===== src/rtl/alu_exec_unit.sv =====
// Execute-stage ALU: single-cycle logic/arithmetic, bit-serial shifts,
// valid/ready handshakes on both the request and the result side.
//
// state   | meaning
// --------+------------------------------------------------------------
// S_IDLE  | waiting for a request; in_ready=1
// S_SHIFT | shifting shreg one bit per cycle until cnt runs out
// S_DONE  | result/zero/overflow held; out_valid=1 until out_ready
module alu_exec_unit #(
  parameter int WIDTH = 32
) (
  input  logic             Clk,
  input  logic             reset,
  input  logic             in_valid,
  output logic             in_ready,
  input  logic [3:0]       alu_ctr,
  input  logic             shift,
  input  logic [4:0]       shamt,
  input  logic [WIDTH-1:0] src_a,
  input  logic [WIDTH-1:0] src_b,
  output logic             out_valid,
  input  logic             out_ready,
  output logic [WIDTH-1:0] result,
  output logic             zero,
  output logic             overflow
);

  localparam logic [3:0] OP_AND  = 4'b0000;
  localparam logic [3:0] OP_OR   = 4'b0001;
  localparam logic [3:0] OP_ADD  = 4'b0010;
  localparam logic [3:0] OP_SLL  = 4'b0011;
  localparam logic [3:0] OP_SRL  = 4'b0100;
  localparam logic [3:0] OP_SUB  = 4'b0110;
  localparam logic [3:0] OP_SLT  = 4'b0111;
  localparam logic [3:0] OP_SLTU = 4'b1000;
  localparam logic [3:0] OP_ADDU = 4'b1001;
  localparam logic [3:0] OP_SUBU = 4'b1010;
  localparam logic [3:0] OP_LUI  = 4'b1011;
  localparam logic [3:0] OP_NOR  = 4'b1100;
  localparam logic [3:0] OP_XOR  = 4'b1101;
  localparam logic [3:0] OP_SRA  = 4'b1110;

  typedef enum logic [1:0] {S_IDLE, S_SHIFT, S_DONE} state_t;
  typedef enum logic [1:0] {SH_LL, SH_RL, SH_RA} sh_kind_t;

  state_t           state_q, state_d;
  sh_kind_t         sh_kind_q;
  logic [WIDTH-1:0] shreg_q;
  logic [4:0]       cnt_q;

  logic             is_shift;
  logic [4:0]       amount;
  logic [WIDTH-1:0] sum, diff, alu_res, sh_next;
  logic             add_ovf, sub_ovf, alu_ovf;
  sh_kind_t         sh_kind_in;

  assign is_shift = (alu_ctr == OP_SLL) || (alu_ctr == OP_SRL) || (alu_ctr == OP_SRA);
  assign amount   = shift ? shamt : src_a[4:0];
  assign sum      = src_a + src_b;
  assign diff     = src_a - src_b;
  // Signed overflow: result sign disagrees with what the operand signs imply.
  assign add_ovf  = (src_a[WIDTH-1] == src_b[WIDTH-1]) && (sum[WIDTH-1]  != src_a[WIDTH-1]);
  assign sub_ovf  = (src_a[WIDTH-1] != src_b[WIDTH-1]) && (diff[WIDTH-1] != src_a[WIDTH-1]);

  always_comb begin
    alu_res = '0;
    alu_ovf = 1'b0;
    case (alu_ctr)
      OP_AND:  alu_res = src_a & src_b;
      OP_OR:   alu_res = src_a | src_b;
      OP_ADD:  begin alu_res = sum;  alu_ovf = add_ovf; end
      OP_SUB:  begin alu_res = diff; alu_ovf = sub_ovf; end
      OP_ADDU: alu_res = sum;
      OP_SUBU: alu_res = diff;
      OP_SLT:  alu_res = {{(WIDTH-1){1'b0}}, ($signed(src_a) < $signed(src_b))};
      OP_SLTU: alu_res = {{(WIDTH-1){1'b0}}, (src_a < src_b)};
      OP_LUI:  alu_res = src_b << 16;
      OP_NOR:  alu_res = ~(src_a | src_b);
      OP_XOR:  alu_res = src_a ^ src_b;
      default: begin alu_res = '0; alu_ovf = 1'b0; end
    endcase
  end

  always_comb begin
    sh_kind_in = SH_LL;
    case (alu_ctr)
      OP_SRL:  sh_kind_in = SH_RL;
      OP_SRA:  sh_kind_in = SH_RA;
      default: sh_kind_in = SH_LL;
    endcase
  end

  always_comb begin
    sh_next = shreg_q;
    case (sh_kind_q)
      SH_LL:   sh_next = {shreg_q[WIDTH-2:0], 1'b0};
      SH_RL:   sh_next = {1'b0, shreg_q[WIDTH-1:1]};
      SH_RA:   sh_next = {shreg_q[WIDTH-1], shreg_q[WIDTH-1:1]};
      default: sh_next = shreg_q;
    endcase
  end

  always_ff @(posedge Clk) begin
    if (reset) state_q <= S_IDLE;
    else       state_q <= state_d;
  end

  always_comb begin
    state_d = state_q;
    case (state_q)
      S_IDLE: begin
        if (in_valid) begin
          if (is_shift && (amount != 5'd0)) state_d = S_SHIFT;
          else                              state_d = S_DONE;
        end
      end
      S_SHIFT: if (cnt_q <= 5'd1) state_d = S_DONE;
      S_DONE:  if (out_ready)     state_d = S_IDLE;
      default: state_d = S_IDLE;
    endcase
  end

  always_comb begin
    in_ready  = (state_q == S_IDLE);
    out_valid = (state_q == S_DONE);
  end

  always_ff @(posedge Clk) begin
    if (reset) begin
      result    <= '0;
      zero      <= 1'b0;
      overflow  <= 1'b0;
      shreg_q   <= '0;
      cnt_q     <= 5'd0;
      sh_kind_q <= SH_LL;
    end else begin
      case (state_q)
        S_IDLE: begin
          if (in_valid) begin
            if (is_shift) begin
              shreg_q   <= src_b;
              cnt_q     <= amount;
              sh_kind_q <= sh_kind_in;
              overflow  <= 1'b0;
              if (amount == 5'd0) begin
                result <= src_b;
                zero   <= (src_b == '0);
              end
            end else begin
              result   <= alu_res;
              zero     <= (alu_res == '0);
              overflow <= alu_ovf;
            end
          end
        end
        S_SHIFT: begin
          shreg_q <= sh_next;
          cnt_q   <= cnt_q - 5'd1;
          // Final step: publish the shifted value directly, no extra cycle.
          if (cnt_q <= 5'd1) begin
            result <= sh_next;
            zero   <= (sh_next == '0);
          end
        end
        default: ;
      endcase
    end
  end

endmodule


===== config.mk =====
export PLATFORM = asap7
export DESIGN_NAME = alu_exec_unit
export DESIGN_NICKNAME = d
export VERILOG_FILES = /design/src/rtl/alu_exec_unit.sv
export SDC_FILE = /design/constraint.sdc
export NUM_CORES = 1
export LEC_CHECK = 0
export BUFFER_PORTS_ARGS = -buffer_cell BUFx2_ASAP7_75t_R
export CAP_MARGIN = 10
export CORE_MARGIN = 1.5
export CORE_UTILIZATION = 30
export CORNER = TC
export DETAILED_ROUTE_END_ITERATION = 10
export GPL_ROUTABILITY_DRIVEN = 0
export PLACE_DENSITY = 0.58
export SETUP_SLACK_MARGIN = 20.0
export SLEW_MARGIN = 20
export SYNTH_ARGS = -nofsm -noshare
export SYNTH_HDL_FRONTEND = slang
export SYNTH_SLANG_ARGS = --single-unit

===== constraint.sdc =====
# times in ps, capacitances in fF
create_clock -name Clk -period 694 [get_ports Clk]
set_input_delay 69.4 -clock Clk [delete_from_list [all_inputs] [get_ports Clk]]
set_output_delay 69.4 -clock Clk [all_outputs]
set_load 2 [all_outputs]

===== asap7_excerpts/config.mk =====
# From asap7/config.mk (excerpt)
# A value set with ?= is a default, which the design's own settings replace.
export DONT_USE_CELLS          = *x1p*_ASAP7* *xp*_ASAP7*
export DONT_USE_CELLS          += SDF* ICG*
export PLACE_DENSITY ?= 0.60
export MIN_ROUTING_LAYER       ?= M2
export MIN_CLK_ROUTING_LAYER   ?= M4
export MAX_ROUTING_LAYER       ?= M7

===== asap7_excerpts/tech.lef =====
# From asap7/lef/asap7_tech_1x_201209.lef (excerpt)
LAYER M1
  TYPE ROUTING ;
  DIRECTION VERTICAL ;
  PITCH 0.036 ;
  WIDTH 0.018 ;
END M1
LAYER M2
  TYPE ROUTING ;
  DIRECTION HORIZONTAL ;
  WIDTH 0.018 ;
  PITCH 0.045 0.036 ;
END M2
LAYER M3
  TYPE ROUTING ;
  DIRECTION VERTICAL ;
  PITCH 0.036 ;
  WIDTH 0.018 ;
END M3
LAYER M4
  TYPE ROUTING ;
  DIRECTION HORIZONTAL ;
  PITCH 0.048 ;
  WIDTH 0.024 ;
END M4
LAYER M5
  TYPE ROUTING ;
  DIRECTION VERTICAL ;
  PITCH 0.048 ;
  WIDTH 0.024 ;
END M5
LAYER M6
  TYPE ROUTING ;
  DIRECTION HORIZONTAL ;
  PITCH 0.064 ;
  WIDTH 0.032 ;
END M6
LAYER M7
  TYPE ROUTING ;
  DIRECTION VERTICAL ;
  PITCH 0.064 ;
  WIDTH 0.032 ;
  TYPE ROUTING ;
  DIRECTION VERTICAL ;
END M7
# From asap7/lef/asap7sc7p5t_28_R_1x_220121a.lef (excerpt)
SITE asap7sc7p5t
  CLASS CORE ;
  SIZE 0.054 BY 0.270 ;
END asap7sc7p5t

===== asap7_excerpts/setRC.tcl =====
# From asap7/setRC.tcl (excerpt)
# Resistance in kohm and capacitance in fF, per um of wire. Final timing uses extracted values instead.
set_layer_rc -layer M2 -resistance 4.62311E-02 -capacitance 1.84542E-01
set_layer_rc -layer M3 -resistance 3.63251E-02 -capacitance 1.53955E-01
set_layer_rc -layer M4 -resistance 2.03083E-02 -capacitance 1.89434E-01
set_layer_rc -layer M5 -resistance 1.93005E-02 -capacitance 1.71593E-01
set_layer_rc -layer M6 -resistance 1.18619E-02 -capacitance 1.76146E-01
set_layer_rc -layer M7 -resistance 1.25311E-02 -capacitance 1.47030E-01
set_wire_rc -signal -resistance 3.23151E-02 -capacitance 1.73323E-01
set_wire_rc -clock -resistance 5.13971E-02 -capacitance 1.44549E-01

===== asap7_excerpts/cells.lib =====
/* An excerpt, not the whole library; the values are those that the flow read. Cells: for some kinds
   of gate, the type with the most instances after synthesis of run 1. It also covers part of the
   worst setup path after synthesis of run 1. Delay tables are given for some arcs of that path, cut
   to the rows and columns near its slews and loads. Where several tables fit an arc's edges, the
   slowest sets its delay; tables that set no delay on this path are left out. Units and nominal
   conditions, the same in each file, are given once. Everything else is left out. */
/* asap7/lib/NLDM/asap7sc7p5t_AO_RVT_TT_nldm_211120.lib.gz */
library (asap7sc7p5t_AO_RVT_TT_nldm_211120) {
  delay_model : table_lookup;
  capacitive_load_unit (1,ff);
  leakage_power_unit : "1pW";
  time_unit : "1ps";
  voltage_unit : "1V";
  input_threshold_pct_fall : 50;
  input_threshold_pct_rise : 50;
  nom_temperature : 25;
  nom_voltage : 0.7;
  output_threshold_pct_fall : 50;
  output_threshold_pct_rise : 50;
  slew_lower_threshold_pct_fall : 10;
  slew_lower_threshold_pct_rise : 10;
  slew_upper_threshold_pct_fall : 90;
  slew_upper_threshold_pct_rise : 90;
  operating_conditions (PVT_0P7V_25C) {
    process : 1;
    temperature : 25;
    voltage : 0.7;
  }
  lu_table_template (delay_template_7x7_x1) {
    variable_1 : input_net_transition;
    variable_2 : total_output_net_capacitance;
  }
  cell (AO21x1_ASAP7_75t_R) {
    area : 0.08748;
    leakage_power () {
      value : 121.333;
    }
    pin (Y) {
      direction : output;
      function : "(A1 * A2) + (B)";
      timing () {
        related_pin : "A2";
        timing_sense : positive_unate;
        timing_type : combinational;
        cell_rise (delay_template_7x7_x1) {
          index_1 ("5, 10, 20, 40, 80");
          index_2 ("1.44, 2.88");
          values ( \
            "20.1051, 26.1078", \
            "21.6238, 27.6304", \
            "24.5057, 30.5382", \
            "28.6033, 34.7902", \
            "34.2057, 40.339" \
          );
        }
      }
    }
    pin (A1) {
      direction : input;
      capacitance : 0.556025;
    }
    pin (A2) {
      direction : input;
      capacitance : 0.57002;
    }
    pin (B) {
      direction : input;
      capacitance : 0.570737;
    }
  }
}
/* asap7/lib/NLDM/asap7sc7p5t_INVBUF_RVT_TT_nldm_220122.lib.gz */
library (asap7sc7p5t_INVBUF_RVT_TT_nldm_211120) {
  lu_table_template (delay_template_7x7_x1) {
    variable_1 : input_net_transition;
    variable_2 : total_output_net_capacitance;
  }
  cell (BUFx2_ASAP7_75t_R) {
    area : 0.0729;
    pin (Y) {
      direction : output;
      function : "A";
      timing () {
        related_pin : "A";
        timing_sense : positive_unate;
        timing_type : combinational;
        cell_rise (delay_template_7x7_x1) {
          index_1 ("5, 10, 20");
          index_2 ("2.88, 5.76, 11.52");
          values ( \
            "20.4947, 26.5415, 38.1179", \
            "22.2233, 28.3809, 39.8884", \
            "25.515, 31.5351, 43.0399" \
          );
        }
      }
    }
    pin (A) {
      direction : input;
      capacitance : 0.534279;
    }
  }
  cell (INVx1_ASAP7_75t_R) {
    area : 0.04374;
    leakage_power () {
      value : 51.1588;
    }
    pin (Y) {
      direction : output;
      function : "!A";
    }
    pin (A) {
      direction : input;
      capacitance : 0.619928;
    }
  }
}
/* asap7/lib/NLDM/asap7sc7p5t_OA_RVT_TT_nldm_211120.lib.gz */
library (asap7sc7p5t_OA_RVT_TT_nldm_211120) {
  lu_table_template (delay_template_7x7_x1) {
    variable_1 : input_net_transition;
    variable_2 : total_output_net_capacitance;
  }
  cell (OA31x2_ASAP7_75t_R) {
    area : 0.2187;
    pin (Y) {
      direction : output;
      function : "(A1 * B1) + (A2 * B1) + (A3 * B1)";
      timing () {
        related_pin : "A1";
        timing_sense : positive_unate;
        timing_type : combinational;
        cell_fall (delay_template_7x7_x1) {
          index_1 ("10, 20");
          index_2 ("1.44, 2.88");
          values ( \
            "25.5428, 29.086", \
            "27.5738, 31.1064" \
          );
        }
      }
    }
    pin (A1) {
      direction : input;
      capacitance : 0.881756;
    }
    pin (A2) {
      direction : input;
      capacitance : 0.886317;
    }
    pin (A3) {
      direction : input;
      capacitance : 1.06364;
    }
    pin (B1) {
      direction : input;
      capacitance : 0.5018;
    }
  }
}
/* asap7/lib/NLDM/asap7sc7p5t_SIMPLE_RVT_TT_nldm_211120.lib.gz */
library (asap7sc7p5t_SIMPLE_RVT_TT_nldm_211120) {
  lu_table_template (delay_template_7x7_x1) {
    variable_1 : input_net_transition;
    variable_2 : total_output_net_capacitance;
  }
  cell (AND2x2_ASAP7_75t_R) {
    area : 0.08748;
    leakage_power () {
      value : 149.786;
    }
    pin (Y) {
      direction : output;
      function : "(A * B)";
    }
    pin (A) {
      direction : input;
      capacitance : 0.483326;
    }
    pin (B) {
      direction : input;
      capacitance : 0.526322;
    }
  }
  cell (NAND2x1_ASAP7_75t_R) {
    area : 0.08748;
    pin (Y) {
      direction : output;
      function : "(!A) + (!B)";
      timing () {
        related_pin : "B";
        timing_sense : negative_unate;
        timing_type : combinational;
        cell_rise (delay_template_7x7_x1) {
          index_1 ("10, 20");
          index_2 ("0.72, 1.44, 2.88");
          values ( \
            "10.162, 13.1686, 19.0423", \
            "13.3084, 16.7799, 22.6515" \
          );
        }
      }
    }
    pin (A) {
      direction : input;
      capacitance : 0.990183;
    }
    pin (B) {
      direction : input;
      capacitance : 0.990331;
    }
  }
  cell (NOR2x2_ASAP7_75t_R) {
    area : 0.1458;
    pin (Y) {
      direction : output;
      function : "(!A * !B)";
      timing () {
        related_pin : "A";
        timing_sense : negative_unate;
        timing_type : combinational;
        cell_rise (delay_template_7x7_x1) {
          index_1 ("10, 20, 40");
          index_2 ("1.44, 2.88");
          values ( \
            "10.9319, 13.8412", \
            "13.3093, 16.5588", \
            "16.4824, 20.3832" \
          );
        }
      }
    }
    pin (A) {
      direction : input;
      capacitance : 1.93079;
    }
    pin (B) {
      direction : input;
      capacitance : 2.05083;
    }
  }
  cell (OR5x1_ASAP7_75t_R) {
    area : 0.11664;
    pin (Y) {
      direction : output;
      function : "(A) + (B) + (C) + (D) + (E)";
      timing () {
        related_pin : "A";
        timing_sense : positive_unate;
        timing_type : combinational;
        cell_fall (delay_template_7x7_x1) {
          index_1 ("5, 10, 20, 40");
          index_2 ("0.72, 1.44, 2.88");
          values ( \
            "36.8071, 41.353, 48.6272", \
            "37.5952, 42.1319, 49.4016", \
            "39.6662, 44.2094, 51.4692", \
            "45.0645, 49.4377, 56.6735" \
          );
        }
      }
    }
    pin (A) {
      direction : input;
      capacitance : 0.516661;
    }
    pin (B) {
      direction : input;
      capacitance : 0.469667;
    }
    pin (C) {
      direction : input;
      capacitance : 0.468006;
    }
    pin (D) {
      direction : input;
      capacitance : 0.468636;
    }
    pin (E) {
      direction : input;
      capacitance : 0.505944;
    }
  }
  cell (XNOR2x2_ASAP7_75t_R) {
    area : 0.16038;
    pin (Y) {
      direction : output;
      function : "(A * B) + (!A * !B)";
      timing () {
        related_pin : "B";
        timing_sense : negative_unate;
        timing_type : combinational;
        when : "!A";
        cell_fall (delay_template_7x7_x1) {
          index_1 ("10, 20, 40");
          index_2 ("1.44, 2.88, 5.76");
          values ( \
            "35.6131, 39.2336, 45.1802", \
            "38.2382, 41.883, 47.8217", \
            "42.1618, 45.8018, 51.7357" \
          );
        }
      }
    }
    pin (A) {
      direction : input;
      capacitance : 0.972655;
    }
    pin (B) {
      direction : input;
      capacitance : 0.940348;
    }
  }
}

Use of the excerpt's cells after synthesis of run 1
Instances and area: AO21x1 (number 173, area of all instances 15.134 um^2); INVx1 (number 145, area of all instances 6.342 um^2); AND2x2 (number 125, area of all instances 10.935 um^2); BUFx2 (number 107, area of all instances 7.800 um^2); NAND2x1 (number 75, area of all instances 6.561 um^2); XNOR2x2 (number 39, area of all instances 6.255 um^2); OR5x1 (number 11, area of all instances 1.283 um^2); OA31x2 (number 8, area of all instances 1.750 um^2); NOR2x2 (number 2, area of all instances 0.292 um^2); types not in the excerpt (46) (number 902, area of all instances 120.212 um^2); total (number 1587, area of all instances 176.564 um^2).

Slew, load and delay along the worst setup path after synthesis of run 1
OpenSTA, ideal clock, no wires.

Path kind: input port to flip-flop. Input arrival: 69.4 ps.

Arcs: BUFx2 (timing arc A -> Y, transitions rise -> rise, input slew 0.0 ps, load capacitance 6.00 fF, arc delay 25.2 ps); XNOR2x2 (timing arc B -> Y, transitions rise -> fall, input slew 29.9 ps, load capacitance 2.71 fF, arc delay 43.4 ps); NAND2x1 (timing arc B -> Y, transitions fall -> rise, input slew 16.3 ps, load capacitance 2.62 fF, arc delay 20.3 ps); NOR2x1 (timing arc A -> Y, transitions rise -> fall, input slew 30.7 ps, load capacitance 2.75 fF, arc delay 24.4 ps); NAND2x1 (timing arc A -> Y, transitions fall -> rise, input slew 27.7 ps, load capacitance 1.93 fF, arc delay 23.4 ps); AO31x2 (timing arc B -> Y, transitions rise -> rise, input slew 27.2 ps, load capacitance 1.58 fF, arc delay 30.6 ps); AO21x1 (timing arc A2 -> Y, transitions rise -> rise, input slew 14.3 ps, load capacitance 2.06 fF, arc delay 25.5 ps); AO21x1 (timing arc A2 -> Y, transitions rise -> rise, input slew 22.2 ps, load capacitance 1.82 fF, arc delay 26.6 ps); NAND2x1 (timing arc B -> Y, transitions rise -> fall, input slew 20.4 ps, load capacitance 0.52 fF, arc delay 9.5 ps); AO221x1 (timing arc B1 -> Y, transitions fall -> fall, input slew 10.5 ps, load capacitance 1.25 fF, arc delay 30.9 ps); OAI21x1 (timing arc B -> Y, transitions fall -> rise, input slew 15.8 ps, load capacitance 2.97 fF, arc delay 14.5 ps); FAx1 (timing arc CI -> SN, transitions rise -> fall, input slew 34.8 ps, load capacitance 0.50 fF, arc delay 41.4 ps); AO222x2 (timing arc B2 -> Y, transitions fall -> fall, input slew 25.4 ps, load capacitance 0.57 fF, arc delay 44.9 ps); AO21x1 (timing arc B -> Y, transitions fall -> fall, input slew 12.6 ps, load capacitance 0.57 fF, arc delay 22.1 ps); AO21x1 (timing arc B -> Y, transitions fall -> fall, input slew 8.9 ps, load capacitance 1.00 fF, arc delay 23.0 ps); OR5x1 (timing arc A -> Y, transitions fall -> fall, input slew 12.0 ps, load capacitance 0.88 fF, arc delay 39.0 ps); OA31x2 (timing arc A1 -> Y, transitions fall -> fall, input slew 17.4 ps, load capacitance 1.93 fF, arc delay 28.3 ps); NOR2x2 (timing arc A -> Y, transitions fall -> rise, input slew 15.1 ps, load capacitance 0.56 fF, arc delay 10.2 ps).

Arrival: 552.5 ps. Data required time: 673.8 ps. Slack: 121.3 ps.

==> summary.txt, run 1 <==
Floorplanning
  – IO Pins: 114
  – FP Rows: 89
  – Die height: 27.3 um
  – Core footprint: 583 um2
  – Full die area: 743 um2
  – Die X: 27.3 um
  – Starting density of the core: 30.3%

Power
  – Pwr dens: 4120 mW/mm2
  – Leak: 0.150 uW
  – VDD IR max: 0.00168 V

Clocking
  – Post_cts resized: 0
  – H-tree levels: 3
  – CTS tree: done
  – Worst-Skew Late Latency: 57 ps
  – Clk sinks: 75
  – Clock transition at path regs: 17 ps
  – Root cell of the clock tree: BUFx8
  – CTS Hold Bufs: 0
  – Setup Fix Bufs, Post-CTS: 0
  – Clk buf depth: 2
  – CTS Buf Count: 9

STA
  – Final min period: 576 ps
  – RSZ-0062 raised after global routing: false
  – Post-route setup TNS: 0 ps
  – Slew @ Worst Pin: 190 ps
  – Hold Vio Cnt, Final: 0
  – Final setup violation count: 0
  – Worst slew margin: 40.5%
  – Hold slack final: 58.9 ps
  – Fmax achieved: 1740 MHz
  – Fin. max-slew vios: 0
  – Max Clock Skew: 5.06 ps
  – Final period utilization: 83.0%

Synth
  – Synth cell count leaders: 173 x AO21x1, 145 x INVx1, 125 x AND2x2, 107 x BUFx2, 90 x OA21x2
  – Synth area leader: DFFHQNx1
  – Synth top area share: 12.4%
  – Largest cells by area after synthesis: DFFHQNx1 12%, AO21x1 8.6%, AND2x2 6.2%
  – Syn_nets: 1,668
  – Syn Inst Count: 1,587
  – Post-synthesis sequential area ratio: 12.4%
  – Post-synthesis compound-gate area fraction: 42.9%
  – Largest family of logic cells by synthesized area: compound AO/OA/AOI/OAI gates
  – Adder-cell share of the synthesized area: 4.38%
  – Post-synth ARST share: 0%
  – Post-Syn Area: 177 um2
  – Yosys reg bits: 75
  – Library cells used by synthesis: 55
  – Synth warn: 1
  – Primary FF master, synth: DFFHQNx1
  – Post-synthesis share of cell area spent on xor and xnor gates: 6.04%
  – Syn avg cell area: 0.111 um2
  – Most frequent cell after synthesis: AO21x1
  – Simple-gate share of the synthesized area: 23.8%

Layout
  – P&R area growth vs syn: 3.42%
  – Final instance area: 183 um2
  – Non-filler cells in the finished layout: 1,779
  – Antenna cells: 0
  – Share of layout cells above drive strength 1: 40.7%
  – Util after Layout: 31.3%
  – Number of nets in the layout: 1,678

Route
  – Initial DRC Count: 417
  – Via count: 16,600
  – Pre-Repair DR Iteration Count: 6
  – Post-route DRC: 0
  – Avg WL per Cell: 3.55 um
  – Post-route ant nets: 0
  – Routed WL: 6320 um
  – Vias per Instance: 9.34

Outcome
  – Outcome: complete, no violations

Setup path
  – Max FO, Critical Path: 12
  – Arrival time worst endpoint: 623 ps
  – CP Class: in2reg
  – Endpoint class of the critical path: register
  – Startpoint types: primary input
  – Worst Path Required: 741 ps

GRT
  – GRT Overall Usage: 9.81%
  – Overflow after GRT: 0
  – Vias in the first global route: 13,700
  – Largest net degree at the start of global routing: 58
  – Global-route wire length before repair: 8860 um

Min path
  – Hold Path Class: in2reg

Placed design
  – Input/output buffers: 113
  – Placed instance area: 180 um2
  – DP HPWL: 5040 um
  – Placed cell count: 1,764

Run
  – Max Cap Viol: 0
==> critical path: stages <==
cell and delay (ps):
BUFx2 32, XNOR2x1 50, AND4x1 47, AND2x2 24, OAI21x1 13, AO31x2 28, AO21x1 29, AO21x1 29
NAND2x1 13, AO221x1 29, OAI21x1 24, FAx1 49, AO222x2 46, AO21x1 24, AO21x1 24, AO221x1 31
AO21x1 21, OA211x2 35
==> worst paths after layout <==
| path | from | end | slack (ps) | cells after the start |
|---|---|---|---|---|
| setup / recovery | src_b[7] | result[31] | 118 | 18 |
| hold reg to reg | cnt_q[4] | cnt_q[4] | 68 | 2 |
| hold / removal | out_ready | state_q[1] | 59 | 4 |
| setup reg to reg | sh_kind_q[0] | zero | 163 | 10 |
==> through the flow <==
step / setup slack (ps) / power (uW)
global placement: 70.1 / 642
finish: 118 / 753
CTS: 127 / 749
floorplan: 121 / 559
global route: 105 / 775
detailed placement: 64.4 / 643
==> cell usage in the layout (no fill, tap or decap), types with 16 or more instances in the layout <==
cell / count
AND2x2: 125
AND3x1: 57
AND4x1: 17
AO21x1: 173
AO221x1: 61
AO22x1: 33
AO32x1: 29
AOI21x1: 57
BUFx2: 113
BUFx3: 25
DFFHQNx1: 75
INVx1: 145
MAJx2: 52
NAND2x1: 75
NOR2x1: 72
OA211x2: 74
OA21x2: 90
OAI21x1: 29
OAI22x1: 16
OR2x2: 34
OR3x1: 35
OR4x1: 21
XNOR2x2: 39
XOR2x2: 21
==> power breakdown <==
| group | internal [uW] | leakage [uW] | switching (uW) |
|---|---|---|---|
| sequential | 175 | 0.0168 | 17.8 |
| combinational | 204 | 0.130 | 246 |
| clock | 56.3 | 0.00310 | 52.7 |
==> state kept, by name (all words and copies together), names as in the netlist <==
name       flops
result        32
shreg_q       32
cnt_q          5
sh_kind_q      2
state_q        2
overflow       1
zero           1
==> cell type report <==
type	instances	area [um2]
Fill cell	2782	400
Clock inverter	4	0.408
Clock buffer	11	1.90
Inverter	149	6.59
Timing Repair Buffer	138	10.4
Tap cell	178	5.19
Multi-Input combinational cell	1224	136
Sequential cell	75	21.9
==> cell families after synthesis <==
group,Yosys count
compound gates,638
xor+xnor,66
fa+ha+maj,57
buf+inv,288
flops,75
simple gates,463
==> routing by layer <==
layer / up-vias / routed length (um) / global-route usage (%)
M7: - / 2 / 0.0377
M6: 2 / 9 / 0.0167
M5: 8 / 183 / 1.76
M4: 159 / 916 / 4.05
M3: 1494 / 2880 / 18.9
M2: 9129 / 2330 / 23.1
M1: 5817 / - / -
No activity file was read; power rests on OpenSTA's default activity.
==> run 2, diff against run 1 <==
==> constraint.sdc (replaced) <==
# times in ps, capacitances in fF
create_clock -name Clk -period 570 [get_ports Clk]
set_input_delay 57 -clock Clk [delete_from_list [all_inputs] [get_ports Clk]]
set_output_delay 57 -clock Clk [all_outputs]
set_load 2 [all_outputs]
==> run 2 against run 1 <==
  * Critical path type unchanged
  * Die area unchanged
  * Sequential power rose by 22%
  * Largest power group unchanged
  * Final area increased by 6.2%
  * Clock power rose by 49%
==> summary.txt, run 2 (synthesis results as in run 1) <==
Route
  – Pre-Repair DR Iteration Count: 4 (-2)
  – Via count: 16,900 (+1.8%)
  – Initial DRC Count: 466 (+12%)
  – Post-route ant nets: 0 (unchanged)
  – Avg WL per Cell: 3.27 um (-8.0%)
  – Vias per Instance: 8.92 (-4.4%)
  – Routed WL: 6190 um (-2.1%)
  – Post-route DRC: 0 (unchanged)

Setup path
  – Worst path most repeated cell: AO21x1
  – Arrival time worst endpoint: 575 ps (-48 ps)
  – Worst-path cell chain: BUFx2, XNOR2x2, AND4x1, AND2x2, OAI21x1, AO31x2, AO21x1, AO21x1, NAND2x1, AO221x1, OAI21x1, FAx1, AO222x2, AO21x1, AO21x1, AO221x1, AO21x1, OA211x2
  – Crit path buf inv count: 1 (unchanged)
  – CP Class: in2reg
  – CP max stage delay: 52 ps (+2 ps)
  – Max FO, Critical Path: 5 (-7)
  – Worst Path Required: 618 ps (-123 ps)
  – Family with the most delay on the worst path: compound AO/OA/AOI/OAI gates
  – Worst path slowest cell: FAx1
  – Endpoint class of the critical path: register
  – Startpoint types: primary input

Clocking
  – Root cell of the clock tree: BUFx8
  – CTS Hold Bufs: 0 (unchanged)
  – CTS Buf Count: 9 (unchanged)
  – H-tree levels: 3 (unchanged)
  – Setup Fix Bufs, Post-CTS: 0 (unchanged)
  – Clk buf depth: 2 (unchanged)
  – Clk sinks: 75 (unchanged)
  – CTS tree: done
  – Post_cts resized: 0 (unchanged)
  – Clock transition at path regs: 17 ps (about the same)
  – Worst-Skew Late Latency: 56 ps (about the same)

Layout
  – Most frequent cells in the layout: 173 x AO21x1, 145 x INVx1, 133 x BUFx3
  – Util after Layout: 33.3% (+1.9 points)
  – P&R area growth vs syn: 9.81%
  – Number of nets in the layout: 1,792 (+6.8%)
  – Commonest non-fill, non-tap cell in the layout: AO21x1
  – Multi-input logic area: 136 um2 (about the same)
  – Final instance area: 194 um2 (+6.2%)
  – Share of layout cells above drive strength 1: 44.7% (+4.0 points)
  – FILL cells: 2,833 (+1.8%)
  – Largest registers: result (32), shreg_q (32), cnt_q (5)
  – Antenna cells: 0 (unchanged)
  – Area taken by flip-flops and latches: 21.9 um2 (unchanged)

STA
  – RSZ-0062 raised after global routing: false
  – Final min period: 527 ps
  – Final period utilization: 92.5%
  – Slew @ Worst Pin: 145 ps (-45.6 ps)
  – Hold Vio Cnt, Final: 0 (unchanged)
  – Hold slack final: 46.4 ps (-12.5 ps)
  – Fmax achieved: 1900 MHz
  – Fin. max-slew vios: 0 (unchanged)
  – Final setup violation count: 0 (unchanged)
  – Max Clock Skew: 4.50 ps (-0.565 ps)
  – Post-route setup TNS: 0 ps (unchanged)
  – Worst slew margin: 54.8% (+14 points)

GRT
  – GRT Overall Usage: 9.63% (-0.18 points)
  – Vias in the first global route: 14,300 (+4.2%)
  – Global-route wire length before repair: 8840 um (-0.21%)
  – Largest net degree at the start of global routing: 58 (unchanged)
  – Overflow after GRT: 0 (unchanged)

Floorplanning
  – Die height: 27.3 um (unchanged)
  – Core footprint: 583 um2 (unchanged)
  – IO Pins: 114 (unchanged)
  – Die X: 27.3 um (unchanged)
  – Starting density of the core: 30.3% (unchanged)
  – Full die area: 743 um2 (unchanged)
  – FP Rows: 89 (unchanged)

Power
  – Tot Pwr: 963 uW (+28%)
  – Leak: 0.165 uW (+9.9%)
  – Pwr dens: 4970 mW/mm2 (+21%)
  – VDD IR max: 0.00215 V (+28%)

Run
  – Max Cap Viol: 0 (unchanged)

Placed design
  – Placed instance area: 191 um2 (+5.8%)
  – Input/output buffers: 113 (unchanged)
  – DP HPWL: 5010 um (-0.48%)

Min path
  – Hold Path Class: in2reg

Outcome
  – Outcome: complete, no violations
-- run 2: final cells by class --
class                   count  area share [%]
well taps                 178            2.68
clock buffers              12            1.30
multi-input cells        1224            70.3
repair buffers            252            10.7
flip-flops and latches     75            11.3
inverters                 149            3.40
clock inverters             4           0.323
-- run 2: per-layer routing --
metal | vias up | routed length (um) | GRT usage, %
M7 | - | 0 | 0
M6 | 0 | 7 | 0
M5 | 7 | 187 | 1.63
M4 | 136 | 900 | 3.24
M3 | 1447 | 2820 | 18.7
M2 | 9264 | 2270 | 23.2
M1 | 6047 | - | -
-- run 2: worst paths after layout --
path,startpoint,end,slack [ps],depth (start not counted)
min,src_b[26],result[26],46,3
max,src_b[8],result[31],43,18
max reg2reg,sh_kind_q[1],zero,126,10
min reg2reg,cnt_q[4],cnt_q[4],68,2
-- run 2: power by group --
group	switching, uW	internal, uW
Clock	67.4	94.9
Combinational	299	267
Sequential	21.8	213
-- run 2: per-stage QoR --
step / worst slack (ps) / std cells
after floorplan: 16.9 / 1587
after global placement: -6.54 / 1878
after detailed placement: -10.5 / 1878
after CTS: 49.5 / 1894
after global routing: 31.1 / 1894
final: 43.0 / 1894
-- run 2: worst register-to-register path: cells and delay by family, from the launching register on --
family          cells  stage delay [ps]
flops               1               65
compound gates      3              100
simple gates        7              266
==> run 3, diff against run 2 <==
--- a/config.mk
+++ b/config.mk
@@ -7,7 +7,7 @@
 export LEC_CHECK = 0
 export BUFFER_PORTS_ARGS = -buffer_cell BUFx2_ASAP7_75t_R
 export CAP_MARGIN = 10
-export CORE_MARGIN = 1.5
+export CORE_MARGIN = 1
 export CORE_UTILIZATION = 30
 export CORNER = TC
 export DETAILED_ROUTE_END_ITERATION = 10
==> run 3 against run 2 <==
  * Total power decreased by 0.78%
  * Fmax increased by 1.4%
  * Largest cell class unchanged
  * First-iteration DRC count increased by 24%
  * Worst setup slack improved by 7.1 ps
  * Non-clock buffer count decreased by 13
  * Core utilization decreased by 0.19 points
  * Flip-flop and latch count unchanged
==> summary.txt, run 3 (synthesis results as in run 1) <==
STA
  – Max Clock Skew: 4.37 ps (-0.131 ps)
  – Fin. max-slew vios: 0 (unchanged)
  – Final period utilization: 91.2% (-1.3 points)
  – Slew @ Worst Pin: 155 ps (+10.7 ps)
  – Worst slew margin: 51.4% (-3.3 points)
  – Fmax achieved: 1920 MHz (+1.4%)
  – Hold slack final: 48.8 ps (+2.41 ps)
  – Final min period: 520 ps (-7.13 ps)
  – RSZ-0062 raised after global routing: false
  – Final setup violation count: 0 (unchanged)
  – Post-route setup TNS: 0 ps (unchanged)
  – Hold Vio Cnt, Final: 0 (unchanged)

Setup path
  – Worst-path cell chain: BUFx2, XNOR2x2, AND4x1, AND2x2, OAI21x1, AO31x2, AO21x1, AO21x1, NAND2x1, AO221x1, OAI21x1, FAx1, AO222x2, AO21x1, AO21x1, AO221x1, AO21x1, OA211x2
  – Startpoint types: primary input
  – CP max stage delay: 52 ps (about the same)
  – Worst Path Required: 619 ps (about the same)
  – Arrival time worst endpoint: 569 ps (-7 ps)
  – Worst path most repeated cell: AO21x1
  – Worst path slowest cell: FAx1
  – Crit path buf inv count: 1 (unchanged)
  – Critical path startpoint: src_b[8]
  – Max FO, Critical Path: 5 (unchanged)
  – Family with the most delay on the worst path: compound AO/OA/AOI/OAI gates
  – Reg2reg start: sh_kind_q[0]
  – Endpoint class of the critical path: register
  – CP Class: in2reg

Clocking
  – Clk sinks: 75 (unchanged)
  – CTS Buf Count: 9 (unchanged)
  – Root cell of the clock tree: BUFx8
  – H-tree levels: 3 (unchanged)
  – CTS Hold Bufs: 0 (unchanged)
  – Clk buf depth: 2 (unchanged)
  – Clock transition at path regs: 16 ps (about the same)
  – Worst-Skew Late Latency: 55 ps (about the same)
  – Post_cts resized: 0 (unchanged)
  – Setup Fix Bufs, Post-CTS: 0 (unchanged)
  – CTS tree: done

Outcome
  – Outcome: complete, no violations

GRT
  – Overflow after GRT: 0 (unchanged)
  – GRT Overall Usage: 10.3% (+0.71 points)
  – Largest net degree at the start of global routing: 58 (unchanged)
  – Global-route wire length before repair: 8880 um (+0.43%)
  – Vias in the first global route: 14,300 (+0.077%)

Layout
  – Antenna cells: 0 (unchanged)
  – Number of nets in the layout: 1,779 (-0.73%)
  – Share of layout cells above drive strength 1: 44.3% (-0.42 points)
  – FILL cells: 2,812 (-0.74%)
  – Non-filler cells in the finished layout: 1,881 (-0.69%)
  – Final instance area: 192 um2 (-0.80%)
  – Largest registers: result (32), shreg_q (32), cnt_q (5)
  – Util after Layout: 33.1% (-0.19 points)
  – Commonest non-fill, non-tap cell in the layout: AO21x1
  – Most frequent cells in the layout: 173 x AO21x1, 145 x INVx1, 125 x AND2x2
  – P&R area growth vs syn: 8.93%

Floorplanning
  – Die X: 26.3 um (-3.7%)
  – IO Pins: 114 (unchanged)
  – Starting density of the core: 30.4% (+0.068 points)
  – FP Rows: 89 (unchanged)
  – Full die area: 690 um2 (-7.2%)
  – Die height: 26.3 um (-3.7%)
  – Core footprint: 581 um2 (-0.22%)

Power
  – VDD IR max: 0.00183 V (-15%)
  – Leak: 0.163 uW (-1.2%)
  – Pwr dens: 4970 mW/mm2 (about the same)

Route
  – Pre-Repair DR Iteration Count: 5 (+1)
  – Initial DRC Count: 577 (+24%)
  – Post-route ant nets: 0 (unchanged)
  – Avg WL per Cell: 3.32 um (+1.5%)
  – Vias per Instance: 9.06 (+1.5%)
  – Post-route DRC: 0 (unchanged)
  – Routed WL: 6240 um (+0.84%)
  – Via count: 17,000 (+0.79%)

Min path
  – Min-delay src: out_ready
  – Hold Path Class: in2reg

Placed design
  – Placed instance area: 190 um2 (-0.63%)
  – Input/output buffers: 113 (unchanged)
  – DP HPWL: 5020 um (about the same)
  – Placed cell count: 1,865 (-0.69%)

Run
  – Max Cap Viol: 0 (unchanged)
-- run 3: cell type report --
type | count | area, um2 | area share [%]
multi-input cells | 1224 | 136 | 70.9
flip-flops and latches | 75 | 21.9 | 11.4
repair buffers | 239 | 19.6 | 10.2
inverters | 149 | 6.59 | 3.43
well taps | 178 | 5.19 | 2.70
clock buffers | 13 | 2.49 | 1.30
clock inverters | 3 | 0.292 | 0.152
-- run 3: power by group --
part | switching [uW] | internal (uW)
clock | 63.6 | 90.6
sequential | 22.2 | 213
combinational | 300 | 265
total | 386 | 569
-- run 3: worst register-to-register path: stages (launching register included) --
cell	delay [ps]
DFFHQNx1	71
NOR2x1	60
AO22x1	47
AOI21x1	19
OR4x1	44
OR5x1	50
OR5x1	39
OR4x2	46
AND2x2	22
AO221x1	34
NOR2x2	11
-- run 3: per-stage QoR --
| stage | power [uW] | worst slack (ps) |
|---|---|---|
| after global placement | 797 | -1.33 |
| after floorplan | 681 | 16.9 |
| final | 955 | 50.1 |
| after global routing | 982 | 39.5 |
| after CTS | 950 | 55.9 |
| after detailed placement | 800 | -7.33 |
-- run 3: metal layers --
metal | GRT usage (%) | vias to the layer above | share of wire (%) | routed length (um)
M3 | 19.9 | 1525 | 46 | 2850
M5 | 1.78 | 14 | 2.9 | 183
M1 | - | 6018 | - | -
M6 | 0.0359 | 6 | 0.21 | 13
M7 | 0.153 | - | 0.18 | 11
M4 | 3.41 | 162 | 14 | 846
M2 | 25.0 | 9310 | 37 | 2330
-- run 3: worst paths after layout --
path                            cells after the start    endpoint  slack (ps)
worst max-delay path                               18  result[31]          50
worst min-delay path                                4  state_q[1]          49
worst max register to register                     10        zero         116
worst min register to register                      2    cnt_q[4]          67
